===== config.mk =====
export PLATFORM = ihp-sg13g2
export DESIGN_NAME = dmem_arb
export DESIGN_NICKNAME = d
export VERILOG_FILES = /design/src/rtl/dmem_pkg.sv /design/src/rtl/arb_prio_sel.sv /design/src/rtl/dmem_arb.sv
export SDC_FILE = /design/constraint.sdc
export NUM_CORES = 1
export LEC_CHECK = 0
export ABC_AREA = 1
export ABC_CLOCK_PERIOD_IN_PS = 1500
export BUFFER_PORTS_ARGS = -buffer_cell sg13g2_buf_4
export CORE_UTILIZATION = 25
export DETAILED_ROUTE_END_ITERATION = 8
export PLACE_DENSITY = 0.58
export SKIP_CTS_REPAIR_TIMING = 1
export SLEW_MARGIN = 15
export SYNTH_ARGS = -nofsm -noshare
export SYNTH_HDL_FRONTEND = slang
export SYNTH_SLANG_ARGS = --single-unit

===== constraint.sdc =====
create_clock -name clk1 -period 1.5 [get_ports clk1]
set_clock_uncertainty 0.1 [all_clocks]
set_input_delay 0.3 -clock clk1 [delete_from_list [all_inputs] [get_ports clk1]]
set_output_delay 0.3 -clock clk1 [all_outputs]
set_load 0.02 [all_outputs]

===== src/rtl/dmem_pkg.sv =====
// Shared widths, FSM encoding and port-select codes for the data-memory arbiter.
package dmem_pkg;

    localparam int unsigned AW           = 10;
    localparam int unsigned DW           = 16;
    localparam int unsigned DEPTH        = 623;
    localparam int unsigned HOST_MAXWAIT = 8;
    localparam int unsigned CW           = $clog2(HOST_MAXWAIT + 1);

    typedef enum logic {
        IDLE = 1'b0,
        IND2 = 1'b1
    } state_t;

    typedef enum logic [1:0] {
        SEL_NONE = 2'd0,
        SEL_ST   = 2'd1,
        SEL_OF   = 2'd2,
        SEL_HS   = 2'd3
    } sel_t;

    function automatic logic in_range(input logic [AW-1:0] addr);
        return 32'(addr) < DEPTH;
    endfunction

endpackage


===== src/rtl/arb_prio_sel.sv =====
// Fixed-priority port selector: starved host, then store, fetch, host.
module arb_prio_sel
    import dmem_pkg::*;
(
    input  logic en,
    input  logic host_ovr,
    input  logic st_req,
    input  logic of_req,
    input  logic hs_req,
    output sel_t sel_c
);

    always_comb begin
        sel_c = SEL_NONE;
        if (en) begin
            if (host_ovr && hs_req) sel_c = SEL_HS;
            else if (st_req)        sel_c = SEL_ST;
            else if (of_req)        sel_c = SEL_OF;
            else if (hs_req)        sel_c = SEL_HS;
        end
    end

endmodule


===== src/rtl/dmem_arb.sv =====
// Single-port data-memory arbiter: store / operand fetch (direct or indirect) / host.
// Grants and the memory access are combinational; read data passes straight through.
module dmem_arb
    import dmem_pkg::*;
(
    input  logic          clk1,
    input  logic          rst,
    input  logic          of_req,
    input  logic          of_ind,
    input  logic [AW-1:0] of_addr,
    output logic          of_gnt,
    output logic          of_valid,
    output logic [DW-1:0] of_rdata,
    output logic          of_err,
    input  logic          st_req,
    input  logic [AW-1:0] st_addr,
    input  logic [DW-1:0] st_wdata,
    output logic          st_gnt,
    input  logic          hs_req,
    input  logic          hs_we,
    input  logic [AW-1:0] hs_addr,
    input  logic [DW-1:0] hs_wdata,
    output logic          hs_gnt,
    output logic          hs_valid,
    output logic [DW-1:0] hs_rdata,
    output logic          mem_en,
    output logic          mem_we,
    output logic [AW-1:0] mem_addr,
    output logic [DW-1:0] mem_wdata,
    input  logic [DW-1:0] mem_rdata,
    output logic          stall
);

    state_t        state_q, state_d;
    logic [CW-1:0] cnt_q, cnt_d;
    logic          of_pend_q, of_pend_d;
    logic          hs_pend_q, hs_pend_d;
    logic          err_q, err_d;
    logic          ind_bad_q, ind_bad_d;
    logic          host_ovr;
    logic [AW-1:0] ptr;
    sel_t          sel_c;

    assign host_ovr = (cnt_q == CW'(HOST_MAXWAIT));
    assign ptr      = mem_rdata[AW-1:0];

    arb_prio_sel u_sel (
        .en       (rst && (state_q == IDLE)),
        .host_ovr (host_ovr),
        .st_req   (st_req),
        .of_req   (of_req),
        .hs_req   (hs_req),
        .sel_c    (sel_c)
    );

    always_ff @(posedge clk1 or negedge rst) begin
        if (!rst) begin
            state_q   <= IDLE;
            cnt_q     <= '0;
            of_pend_q <= 1'b0;
            hs_pend_q <= 1'b0;
            err_q     <= 1'b0;
            ind_bad_q <= 1'b0;
        end else begin
            state_q   <= state_d;
            cnt_q     <= cnt_d;
            of_pend_q <= of_pend_d;
            hs_pend_q <= hs_pend_d;
            err_q     <= err_d;
            ind_bad_q <= ind_bad_d;
        end
    end

    // Outputs are forced low while rst is asserted so reset acts on them immediately.
    always_comb begin
        state_d   = state_q;
        cnt_d     = '0;
        of_pend_d = 1'b0;
        hs_pend_d = 1'b0;
        err_d     = 1'b0;
        ind_bad_d = ind_bad_q;
        of_gnt    = 1'b0;
        st_gnt    = 1'b0;
        hs_gnt    = 1'b0;
        of_valid  = 1'b0;
        of_err    = 1'b0;
        of_rdata  = '0;
        hs_valid  = 1'b0;
        hs_rdata  = '0;
        mem_en    = 1'b0;
        mem_we    = 1'b0;
        mem_addr  = '0;
        mem_wdata = '0;
        stall     = 1'b0;

        if (rst) begin
            of_valid = of_pend_q;
            of_err   = of_pend_q & err_q;
            of_rdata = (of_pend_q && !err_q) ? mem_rdata : '0;
            hs_valid = hs_pend_q;
            hs_rdata = (hs_pend_q && !err_q) ? mem_rdata : '0;

            case (state_q)
                IDLE: begin
                    case (sel_c)
                        SEL_ST: begin
                            st_gnt    = 1'b1;
                            mem_en    = in_range(st_addr);
                            mem_we    = mem_en;
                            mem_addr  = st_addr;
                            mem_wdata = st_wdata;
                        end
                        SEL_OF: begin
                            of_gnt   = 1'b1;
                            mem_en   = in_range(of_addr);
                            mem_addr = of_addr;
                            if (of_ind) begin
                                state_d   = IND2;
                                ind_bad_d = !in_range(of_addr);
                            end else begin
                                of_pend_d = 1'b1;
                                err_d     = !in_range(of_addr);
                            end
                        end
                        SEL_HS: begin
                            hs_gnt    = 1'b1;
                            mem_en    = in_range(hs_addr);
                            mem_we    = mem_en & hs_we;
                            mem_addr  = hs_addr;
                            mem_wdata = hs_wdata;
                            hs_pend_d = !hs_we;
                            err_d     = !hs_we && !in_range(hs_addr);
                        end
                        default: ;
                    endcase
                end
                IND2: begin
                    // Pointer arrives on mem_rdata; issue the operand read at it.
                    mem_en    = !ind_bad_q && in_range(ptr);
                    mem_addr  = ptr;
                    of_pend_d = 1'b1;
                    err_d     = ind_bad_q || !in_range(ptr);
                    state_d   = IDLE;
                end
                default: state_d = IDLE;
            endcase

            stall = (of_req & ~of_gnt) | (state_q == IND2) | of_pend_q;

            if (hs_req && !hs_gnt) cnt_d = host_ovr ? cnt_q : cnt_q + CW'(1);
        end
    end

endmodule


==> report_table.html, run 1 <==
<table>
<tr><th>Metric</th><th>Value</th></tr>
<tr><th colspan="2">Run status</th></tr>
<tr><td>Outcome</td><td>finished, violations left</td></tr>
<tr><td>Violated checks</td><td>setup timing</td></tr>
<tr><th colspan="2">Power</th></tr>
<tr><td>Areal power density over the cells</td><td>174 nW/µm²</td></tr>
<tr><td>Static Leakage</td><td>between 300 and 400 nW</td></tr>
<tr><td>Peak VDD IR</td><td>approximately 5 mV</td></tr>
<tr><th colspan="2">Logic synthesis</th></tr>
<tr><td>Library cell with the largest summed area after synthesis</td><td>sg13g2_dfrbpq_1</td></tr>
<tr><td>Synth warn</td><td>1</td></tr>
<tr><td>Largest cells by area after synthesis</td><td>sg13g2_dfrbpq_1 18%, sg13g2_nand2_1 14%, sg13g2_nor3_1 13%, sg13g2_inv_1 11%, sg13g2_a22oi_1 8.9%</td></tr>
<tr><td>Syn avg cell area</td><td>about 9.6 µm²</td></tr>
<tr><td>Register bit count reported by yosys</td><td>9</td></tr>
<tr><td>Number of nets in the synthesized netlist</td><td>between 300 and 400</td></tr>
<tr><td>Sequential area share after synthesis</td><td>0.181</td></tr>
<tr><td>Summed instance area of the synthesized netlist</td><td>2440 µm²</td></tr>
<tr><td>Unique masters post-synth</td><td>20</td></tr>
<tr><td>Post-synthesis cell count</td><td>approximately 260</td></tr>
<tr><td>Area share of the leading cell type in the synthesized netlist</td><td>0.181</td></tr>
<tr><th colspan="2">Clock network</th></tr>
<tr><td>Clock buffer depth</td><td>2</td></tr>
<tr><td>Maximum level of the CTS H-tree</td><td>1</td></tr>
<tr><td>CTS tree</td><td>done</td></tr>
<tr><td>Clock-pin slew reported for the worst setup and hold paths after clock tree synthesis</td><td>approximately 40 ps</td></tr>
<tr><td>Sinks on Clock Net</td><td>9</td></tr>
<tr><td>Root buf cell</td><td>sg13g2_buf_4</td></tr>
<tr><td>CTS Buf Count</td><td>3</td></tr>
<tr><td>Clock latency of the later-clocked register in the worst-skew pair</td><td>around 160 ps</td></tr>
<tr><th colspan="2">Finish</th></tr>
<tr><td>Cell Count, Final, Fillers Out</td><td>between 400 and 500</td></tr>
<tr><td>Fraction of final layout cells with drive strength greater than 1</td><td>0.414</td></tr>
<tr><td>Number of nets in the layout</td><td>between 500 and 600</td></tr>
<tr><td>Area overhead of the layout relative to synthesis</td><td>110%</td></tr>
<tr><td>Final instance area</td><td>~5100 µm²</td></tr>
<tr><td>Most common cell after layout, fill and taps aside</td><td>sg13g2_buf_4</td></tr>
<tr><td>Filler instances</td><td>roughly 560</td></tr>
<tr><td>Commonest non-fill, non-tap cells in the layout</td><td>152 x sg13g2_buf_4, 49 x sg13g2_inv_1, 46 x sg13g2_nand2_1, 38 x sg13g2_buf_1, 35 x sg13g2_nor3_1</td></tr>
<tr><td>Inserted Diodes</td><td>0</td></tr>
<tr><th colspan="2">Floorplanning</th></tr>
<tr><td>Overall die width</td><td>around 130 µm</td></tr>
<tr><td>Core Region</td><td>roughly 9300 µm²</td></tr>
<tr><td>Well-tap cell count</td><td>0</td></tr>
<tr><td>Die Footprint</td><td>around 18,000 µm²</td></tr>
<tr><td>Number of ports placed on the die boundary</td><td>~150</td></tr>
<tr><td>Number of core rows</td><td>25</td></tr>
<tr><td>Die H</td><td>about 130 µm</td></tr>
<tr><td>Effective utilization at floorplan</td><td>0.262</td></tr>
<tr><th colspan="2">Critical path</th></tr>
<tr><td>Critical Path, Cell by Cell</td><td>nor2_2 -&gt; nand3_1 -&gt; buf_1 -&gt; nand2_2 -&gt; nand3_1 -&gt; buf_4 -&gt; buf_8 -&gt; o21ai_1 -&gt; buf_4</td></tr>
<tr><td>Kind of launch point of the worst setup path</td><td>flip-flop</td></tr>
<tr><td>Crit-path leading delay family</td><td>buffers and inverters</td></tr>
<tr><td>Critical path capture point type</td><td>primary output</td></tr>
<tr><td>Worst Path Class, Setup</td><td>reg2out</td></tr>
<tr><td>Critical path arrival</td><td>1300 ps</td></tr>
<tr><td>Highest-delay cell along the critical path</td><td>sg13g2_dfrbpq_2</td></tr>
<tr><td>Max Fanout on Critical Path</td><td>6</td></tr>
<tr><td>Required time of the worst setup path</td><td>about 1100 ps</td></tr>
<tr><td>Combined buffer and inverter count along the critical path</td><td>4</td></tr>
<tr><td>Largest stage delay on the critical path</td><td>around 190 ps</td></tr>
<tr><th colspan="2">Detailed routing</th></tr>
<tr><td>Drt via density</td><td>slightly below 5</td></tr>
<tr><td>Via count of the routed design</td><td>about 2,200</td></tr>
<tr><td>Final antenna-violating net count</td><td>0</td></tr>
<tr><td>First-pass iteration count of the detailed router</td><td>4</td></tr>
<tr><td>Total routed wirelength</td><td>roughly 10,000 µm</td></tr>
<tr><td>Starting DRT DRC Count</td><td>~150</td></tr>
<tr><td>DRC violation count after routing</td><td>0</td></tr>
<tr><td>Average detailed-routed wire length per instance</td><td>approximately 23 µm</td></tr>
<tr><th colspan="2">Placed design</th></tr>
<tr><td>GP Congestion</td><td>about 0.61</td></tr>
<tr><td>Placed instance area</td><td>roughly 4900 µm²</td></tr>
<tr><td>Post-detailed-placement half-perimeter wirelength</td><td>9520 µm</td></tr>
<tr><td>Post-Place Cells</td><td>437</td></tr>
<tr><td>Count of input and output buffers</td><td>~150</td></tr>
<tr><th colspan="2">Flow run</th></tr>
<tr><td>Max Cap Violations</td><td>0</td></tr>
<tr><th colspan="2">STA</th></tr>
<tr><td>Setup TNS</td><td>-4600 ps</td></tr>
<tr><td>Number of max-slew violations in the final report</td><td>0</td></tr>
<tr><td>RSZ-0062 raised after global routing</td><td>yes</td></tr>
<tr><td>Final setup violation count</td><td>29</td></tr>
<tr><td>Final worst setup slack</td><td>-202 ps</td></tr>
<tr><td>Max-fanout violation count</td><td>0</td></tr>
<tr><td>Final Hold Slack</td><td>roughly 180 ps</td></tr>
<tr><td>Final hold violation count</td><td>0</td></tr>
<tr><td>Worst max-slew margin expressed relative to the limit</td><td>0.928</td></tr>
<tr><td>Portion of the clock cycle consumed by the worst path in the final layout</td><td>1.13</td></tr>
<tr><td>Highest attainable clock frequency</td><td>slightly below 0.6 GHz</td></tr>
<tr><td>Transition at the pin with the smallest max-transition slack</td><td>roughly 180 ps</td></tr>
<tr><td>Final critical-path required period</td><td>around 1700 ps</td></tr>
<tr><th colspan="2">Min path</th></tr>
<tr><td>Tightest Hold Check Type</td><td>in2reg</td></tr>
<tr><th colspan="2">Global routing</th></tr>
<tr><td>Pin count of the biggest net entering global routing</td><td>9</td></tr>
<tr><td>Global routing usage summed across all routing layers</td><td>0.0786</td></tr>
<tr><td>Number of antenna violations at the first check in global routing</td><td>0</td></tr>
<tr><td>Wire length of the first global-routing pass</td><td>around 16,000 µm</td></tr>
<tr><td>Via count of the first global-routing pass</td><td>approximately 2,300</td></tr>
<tr><td>Overflow after GRT</td><td>0</td></tr>
</table>
[logic make-up after synthesis]
| logic type | Yosys count | share of synthesized area |
|---|---|---|
| AND/OR/NAND/NOR | 124 | 0.417 |
| buffers and inverters | 65 | 0.172 |
| AO/OA/AOI/OAI | 56 | 0.224 |
| flip-flops | 9 | 0.181 |
| XOR/XNOR | 1 | 0.00595 |
[metrics by stage]
stage,worst slack (ps),util,power [W]
2_1_floorplan,54.2,-,0.000493
6_report,-202,0.550,0.000893
3_5_place_dp,-148,0.525,0.000751
4_1_cts,-199,0.531,0.000876
5_1_grt,-300,0.550,0.000943
3_3_place_gp,-105,0.525,0.000746
[layout make-up]
cell class / count / area [µm²] / share of cell area
multi-input cells: 181 / 1610 / 0.314
inverters: 52 / 290 / 0.0567
clock buffers: 3 / 43.5 / 0.00851
flip-flops and latches: 9 / 443 / 0.0865
repair buffers: 203 / 2730 / 0.533
clock inverters: 1 / 5.44 / 0.00106
[power breakdown]
part           internal, W  switching (W)
logic             0.000237       0.000187
clock network    0.0000751      0.0000498
registers         0.000340     0.00000388
total             0.000652       0.000241
[worst register-to-register path, stage delays in order (launching register included)]
cell and delay, ps:
sg13g2_dfrbpq_2 190, sg13g2_nor2_2 70, sg13g2_nand3_1 140, sg13g2_buf_1 110, sg13g2_nand2_2 40, sg13g2_nand3_1 120, sg13g2_buf_4 130, sg13g2_buf_8 80
sg13g2_buf_1 80, sg13g2_nor2_2 70, sg13g2_nand2_1 60, sg13g2_nand2_1 40, sg13g2_nor2_1 40, sg13g2_nor2_2 40
[sequential cells by signal, summed over array words and instances, names as in the netlist]
register and count:
state_q 1, of_pend_q 1, err_q 1, hs_pend_q 1
cnt_q 4, ind_bad_q 1
[worst paths after layout]
check                      slack (ps)      start       endpoint  depth (start not counted)
max                              -200   cnt_q[1]  mem_wdata[12]                          9
min reg2reg                       200  ind_bad_q      ind_bad_q                          2
max in group asynchronous         640        rst      ind_bad_q                          3
max reg2reg                        70   cnt_q[1]          err_q                         13
min                               180      hs_we      hs_pend_q                          2
min in group asynchronous         420        rst       cnt_q[3]                          2
[per-layer routing]
metal,wire (µm),share of wire,global-route usage,vias up
Metal1,-,-,-,1220
Metal3,4710,0.45,0.127,30
Metal5,0,0,0,-
Metal2,5590,0.54,0.192,963
Metal4,144,0.014,0.00210,0
[Yosys cell counts (all sizes together)]
master	n
a21o	1
o21ai	21
nor2b	7
nor3	36
dfrbpq	9
a21oi	14
buf	13
nor2	28
nand4	1
a22oi	20
xnor2	1
inv	52
nand2	48
nand3	4
(Power assumes the default switching activity.)
==> inputs of run 2 (changes only) <==
--- a/config.mk
+++ b/config.mk
@@ -11,7 +11,6 @@
 export CORE_UTILIZATION = 25
 export DETAILED_ROUTE_END_ITERATION = 8
 export PLACE_DENSITY = 0.58
-export SKIP_CTS_REPAIR_TIMING = 1
 export SLEW_MARGIN = 15
 export SYNTH_ARGS = -nofsm -noshare
 export SYNTH_HDL_FRONTEND = slang
==> report_table.html, run 2 (synthesis results as in run 1) <==
<table>
<tr><th>Metric</th><th>Value</th></tr>
<tr><th colspan="2">Clock network</th></tr>
<tr><td>Sinks on Clock Net</td><td>9 (unchanged)</td></tr>
<tr><td>Root buf cell</td><td>sg13g2_buf_4</td></tr>
<tr><td># hold bufs at CTS</td><td>0</td></tr>
<tr><td>Maximum level of the CTS H-tree</td><td>1 (unchanged)</td></tr>
<tr><td>CTS Buf Count</td><td>3 (unchanged)</td></tr>
<tr><td>Clock-pin slew reported for the worst setup and hold paths after clock tree synthesis</td><td>40 ps (about the same)</td></tr>
<tr><td>CTS tree</td><td>done</td></tr>
<tr><td>Clock latency of the later-clocked register in the worst-skew pair</td><td>160 ps (about the same)</td></tr>
<tr><td>Clock buffer depth</td><td>2 (unchanged)</td></tr>
<tr><th colspan="2">STA</th></tr>
<tr><td>Final worst setup slack</td><td>-182 ps (+20.4 ps)</td></tr>
<tr><td>Max-fanout violation count</td><td>0 (unchanged)</td></tr>
<tr><td>Highest attainable clock frequency</td><td>0.595 GHz (+1.2%)</td></tr>
<tr><td>Number of max-slew violations in the final report</td><td>0 (unchanged)</td></tr>
<tr><td>Portion of the clock cycle consumed by the worst path in the final layout</td><td>1.12 (-0.0136)</td></tr>
<tr><td>Worst max-slew margin expressed relative to the limit</td><td>0.927 (-0.000975)</td></tr>
<tr><td>Final critical-path required period</td><td>1680 ps (-20.4 ps)</td></tr>
<tr><td>Final setup violation count</td><td>31 (+6.9%)</td></tr>
<tr><td>Final hold violation count</td><td>0 (unchanged)</td></tr>
<tr><td>Transition at the pin with the smallest max-transition slack</td><td>183 ps (+2.44 ps)</td></tr>
<tr><td>RSZ-0062 raised after global routing</td><td>yes</td></tr>
<tr><td>Setup TNS</td><td>-4200 ps (+399 ps)</td></tr>
<tr><th colspan="2">Global routing</th></tr>
<tr><td>Number of antenna violations at the first check in global routing</td><td>0 (unchanged)</td></tr>
<tr><td>Metal2 Resource Use GR</td><td>0.198 (+0.00525)</td></tr>
<tr><td>GR Metal3 Demand/Resource</td><td>0.128 (+0.000999)</td></tr>
<tr><td>Pin count of the biggest net entering global routing</td><td>9 (unchanged)</td></tr>
<tr><td>Overflow after GRT</td><td>0 (unchanged)</td></tr>
<tr><td>Wire length of the first global-routing pass</td><td>15,900 µm (+2.2%)</td></tr>
<tr><td>Global-route layer with the greatest usage</td><td>Metal2</td></tr>
<tr><td>Global routing usage summed across all routing layers</td><td>0.0800 (+0.00143)</td></tr>
<tr><td>Metal4 global-route usage</td><td>0.00210 (unchanged)</td></tr>
<tr><td>Via count of the first global-routing pass</td><td>2,338 (+1.7%)</td></tr>
<tr><th colspan="2">Floorplanning</th></tr>
<tr><td>Number of core rows</td><td>25 (unchanged)</td></tr>
<tr><td>Overall die width</td><td>134 µm (unchanged)</td></tr>
<tr><td>Die H</td><td>134 µm (unchanged)</td></tr>
<tr><td>Core Region</td><td>9300 µm² (unchanged)</td></tr>
<tr><td>Die Footprint</td><td>17,900 µm² (unchanged)</td></tr>
<tr><td>Effective utilization at floorplan</td><td>0.262 (unchanged)</td></tr>
<tr><td>Well-tap cell count</td><td>0 (unchanged)</td></tr>
<tr><td>Number of ports placed on the die boundary</td><td>152 (unchanged)</td></tr>
<tr><th colspan="2">Critical path</th></tr>
<tr><td>Critical path arrival</td><td>1280 ps (-20 ps)</td></tr>
<tr><td>Required time of the worst setup path</td><td>1100 ps (about the same)</td></tr>
<tr><td>Critical path capture point type</td><td>primary output</td></tr>
<tr><td>Largest stage delay on the critical path</td><td>180 ps (about the same)</td></tr>
<tr><td>Critical Path, Cell by Cell</td><td>inv_2 -&gt; nor2_2 -&gt; nand3_1 -&gt; buf_4 -&gt; buf_1 -&gt; nand4_1 -&gt; inv_2 -&gt; buf_2 -&gt; buf_8 -&gt; nand2_1 -&gt; o21ai_1 -&gt; buf_4</td></tr>
<tr><td>Max Fanout on Critical Path</td><td>7 (+1)</td></tr>
<tr><td>Origin of the worst setup path</td><td>cnt_q[3]</td></tr>
<tr><td>Worst Path Class, Setup</td><td>reg2out</td></tr>
<tr><td>Reg-to-reg critical path startpoint</td><td>cnt_q[3]</td></tr>
<tr><td>Highest-delay cell along the critical path</td><td>sg13g2_dfrbpq_1</td></tr>
<tr><td>Kind of launch point of the worst setup path</td><td>flip-flop</td></tr>
<tr><th colspan="2">Finish</th></tr>
<tr><td>Commonest non-fill, non-tap cells in the layout</td><td>150 x sg13g2_buf_4, 50 x sg13g2_inv_1, 41 x sg13g2_nand2_1, 35 x sg13g2_nor3_1, 34 x sg13g2_buf_1</td></tr>
<tr><td>Register bank with the most flops</td><td>cnt_q</td></tr>
<tr><td>Largest register FFs</td><td>4 (unchanged)</td></tr>
<tr><td>Most common cell after layout, fill and taps aside</td><td>sg13g2_buf_4</td></tr>
<tr><td>Inserted Diodes</td><td>0 (unchanged)</td></tr>
<tr><td>Final core utilization</td><td>0.563 (+0.0123)</td></tr>
<tr><td>Fraction of final layout cells with drive strength greater than 1</td><td>0.442 (+0.0272)</td></tr>
<tr><td>Area overhead of the layout relative to synthesis</td><td>114%</td></tr>
<tr><td>Number of nets in the layout</td><td>539 (+0.75%)</td></tr>
<tr><th colspan="2">Placed design</th></tr>
<tr><td>Dpl ws</td><td>-148 ps (unchanged)</td></tr>
<tr><td>GP Congestion</td><td>0.613 (unchanged)</td></tr>
<tr><td>Count of input and output buffers</td><td>151 (unchanged)</td></tr>
<tr><td>Post-detailed-placement half-perimeter wirelength</td><td>9520 µm (unchanged)</td></tr>
<tr><th colspan="2">Detailed routing</th></tr>
<tr><td>DRC violation count after routing</td><td>0 (unchanged)</td></tr>
<tr><td>Starting DRT DRC Count</td><td>129 (-16%)</td></tr>
<tr><td>Via count of the routed design</td><td>2,229 (+0.72%)</td></tr>
<tr><td>Total routed wirelength</td><td>10,600 µm (+1.8%)</td></tr>
<tr><td>Final antenna-violating net count</td><td>0 (unchanged)</td></tr>
<tr><td>First-pass iteration count of the detailed router</td><td>4 (unchanged)</td></tr>
<tr><td>Average detailed-routed wire length per instance</td><td>23.5 µm (+0.92%)</td></tr>
<tr><td>Drt via density</td><td>4.92 (-0.17%)</td></tr>
<tr><th colspan="2">Power</th></tr>
<tr><td>Peak VDD IR</td><td>6.01 mV (+20%)</td></tr>
<tr><td>Post-layout power</td><td>0.000906 W (+1.5%)</td></tr>
<tr><td>Areal power density over the cells</td><td>173 nW/µm² (-0.72%)</td></tr>
<tr><td>Static Leakage</td><td>304 nW (-1.6%)</td></tr>
<tr><th colspan="2">Run status</th></tr>
<tr><td>Outcome</td><td>finished, violations left</td></tr>
<tr><td>Violated checks</td><td>setup timing</td></tr>
<tr><th colspan="2">Flow run</th></tr>
<tr><td>Max Cap Violations</td><td>0 (unchanged)</td></tr>
<tr><th colspan="2">Min path</th></tr>
<tr><td>Tightest Hold Check Type</td><td>in2reg</td></tr>
<tr><td>Hold Startpoint</td><td>hs_we</td></tr>
</table>
run 2: worst paths after layout:
check	endpoint	slack (ps)	depth (start not counted)
max	mem_wdata[14]	-180	12
min	hs_pend_q	180	2
max reg2reg	err_q	130	14
min reg2reg	ind_bad_q	200	2
max in group asynchronous	ind_bad_q	630	3
min in group asynchronous	cnt_q[2]	430	2
run 2: routing by layer:
metal   vias up  routed length (µm)
Metal4        0                 185
Metal2      960                5710
Metal1     1230                   -
Metal3       39                4730
Metal5        -                   0
run 2: power by group:
part / total [W] / internal [W] / switching [W]
Clock: 0.000125 / 0.0000751 / 0.0000496
Combinational: 0.000438 / 0.000245 / 0.000192
Sequential: 0.000344 / 0.000340 / 0.00000391
run 2: through the flow:
stage	instances	hold WS (ps)	area (µm²)
2_1_floorplan	255	161	2440
3_3_place_gp	437	188	4880
3_5_place_dp	437	191	4880
4_1_cts	448	179	5070
5_1_grt	453	179	5230
6_report	453	178	5230
run 2: cell type report:
type / count / area, µm²
multi-input cells: 181 / 1630
flip-flops and latches: 9 / 443
repair buffers: 207 / 2820
fillers: 555 / 4070
clock inverters: 1 / 5.44
inverters: 52 / 288
clock buffers: 3 / 43.5
run 2: worst max-delay path: cells and delay by family, from the launching register on:
kind,cells,cell delay (ps)
flip-flops,1,180
AO/OA/AOI/OAI,1,50
buffers and inverters,7,610
AND/OR/NAND/NOR,4,270
run 2: what timing repair did:
| action | CTS | global route |
|---|---|---|
| pin swaps | 13 | 15 |
| gates cloned | 0 | 0 |
| gates resized for setup | 16 | 23 |
| hold endpoints to repair | 0 | 0 |
| setup buffers | 8 | 5 |
| endpoints found under the setup margin | 40 | 40 |
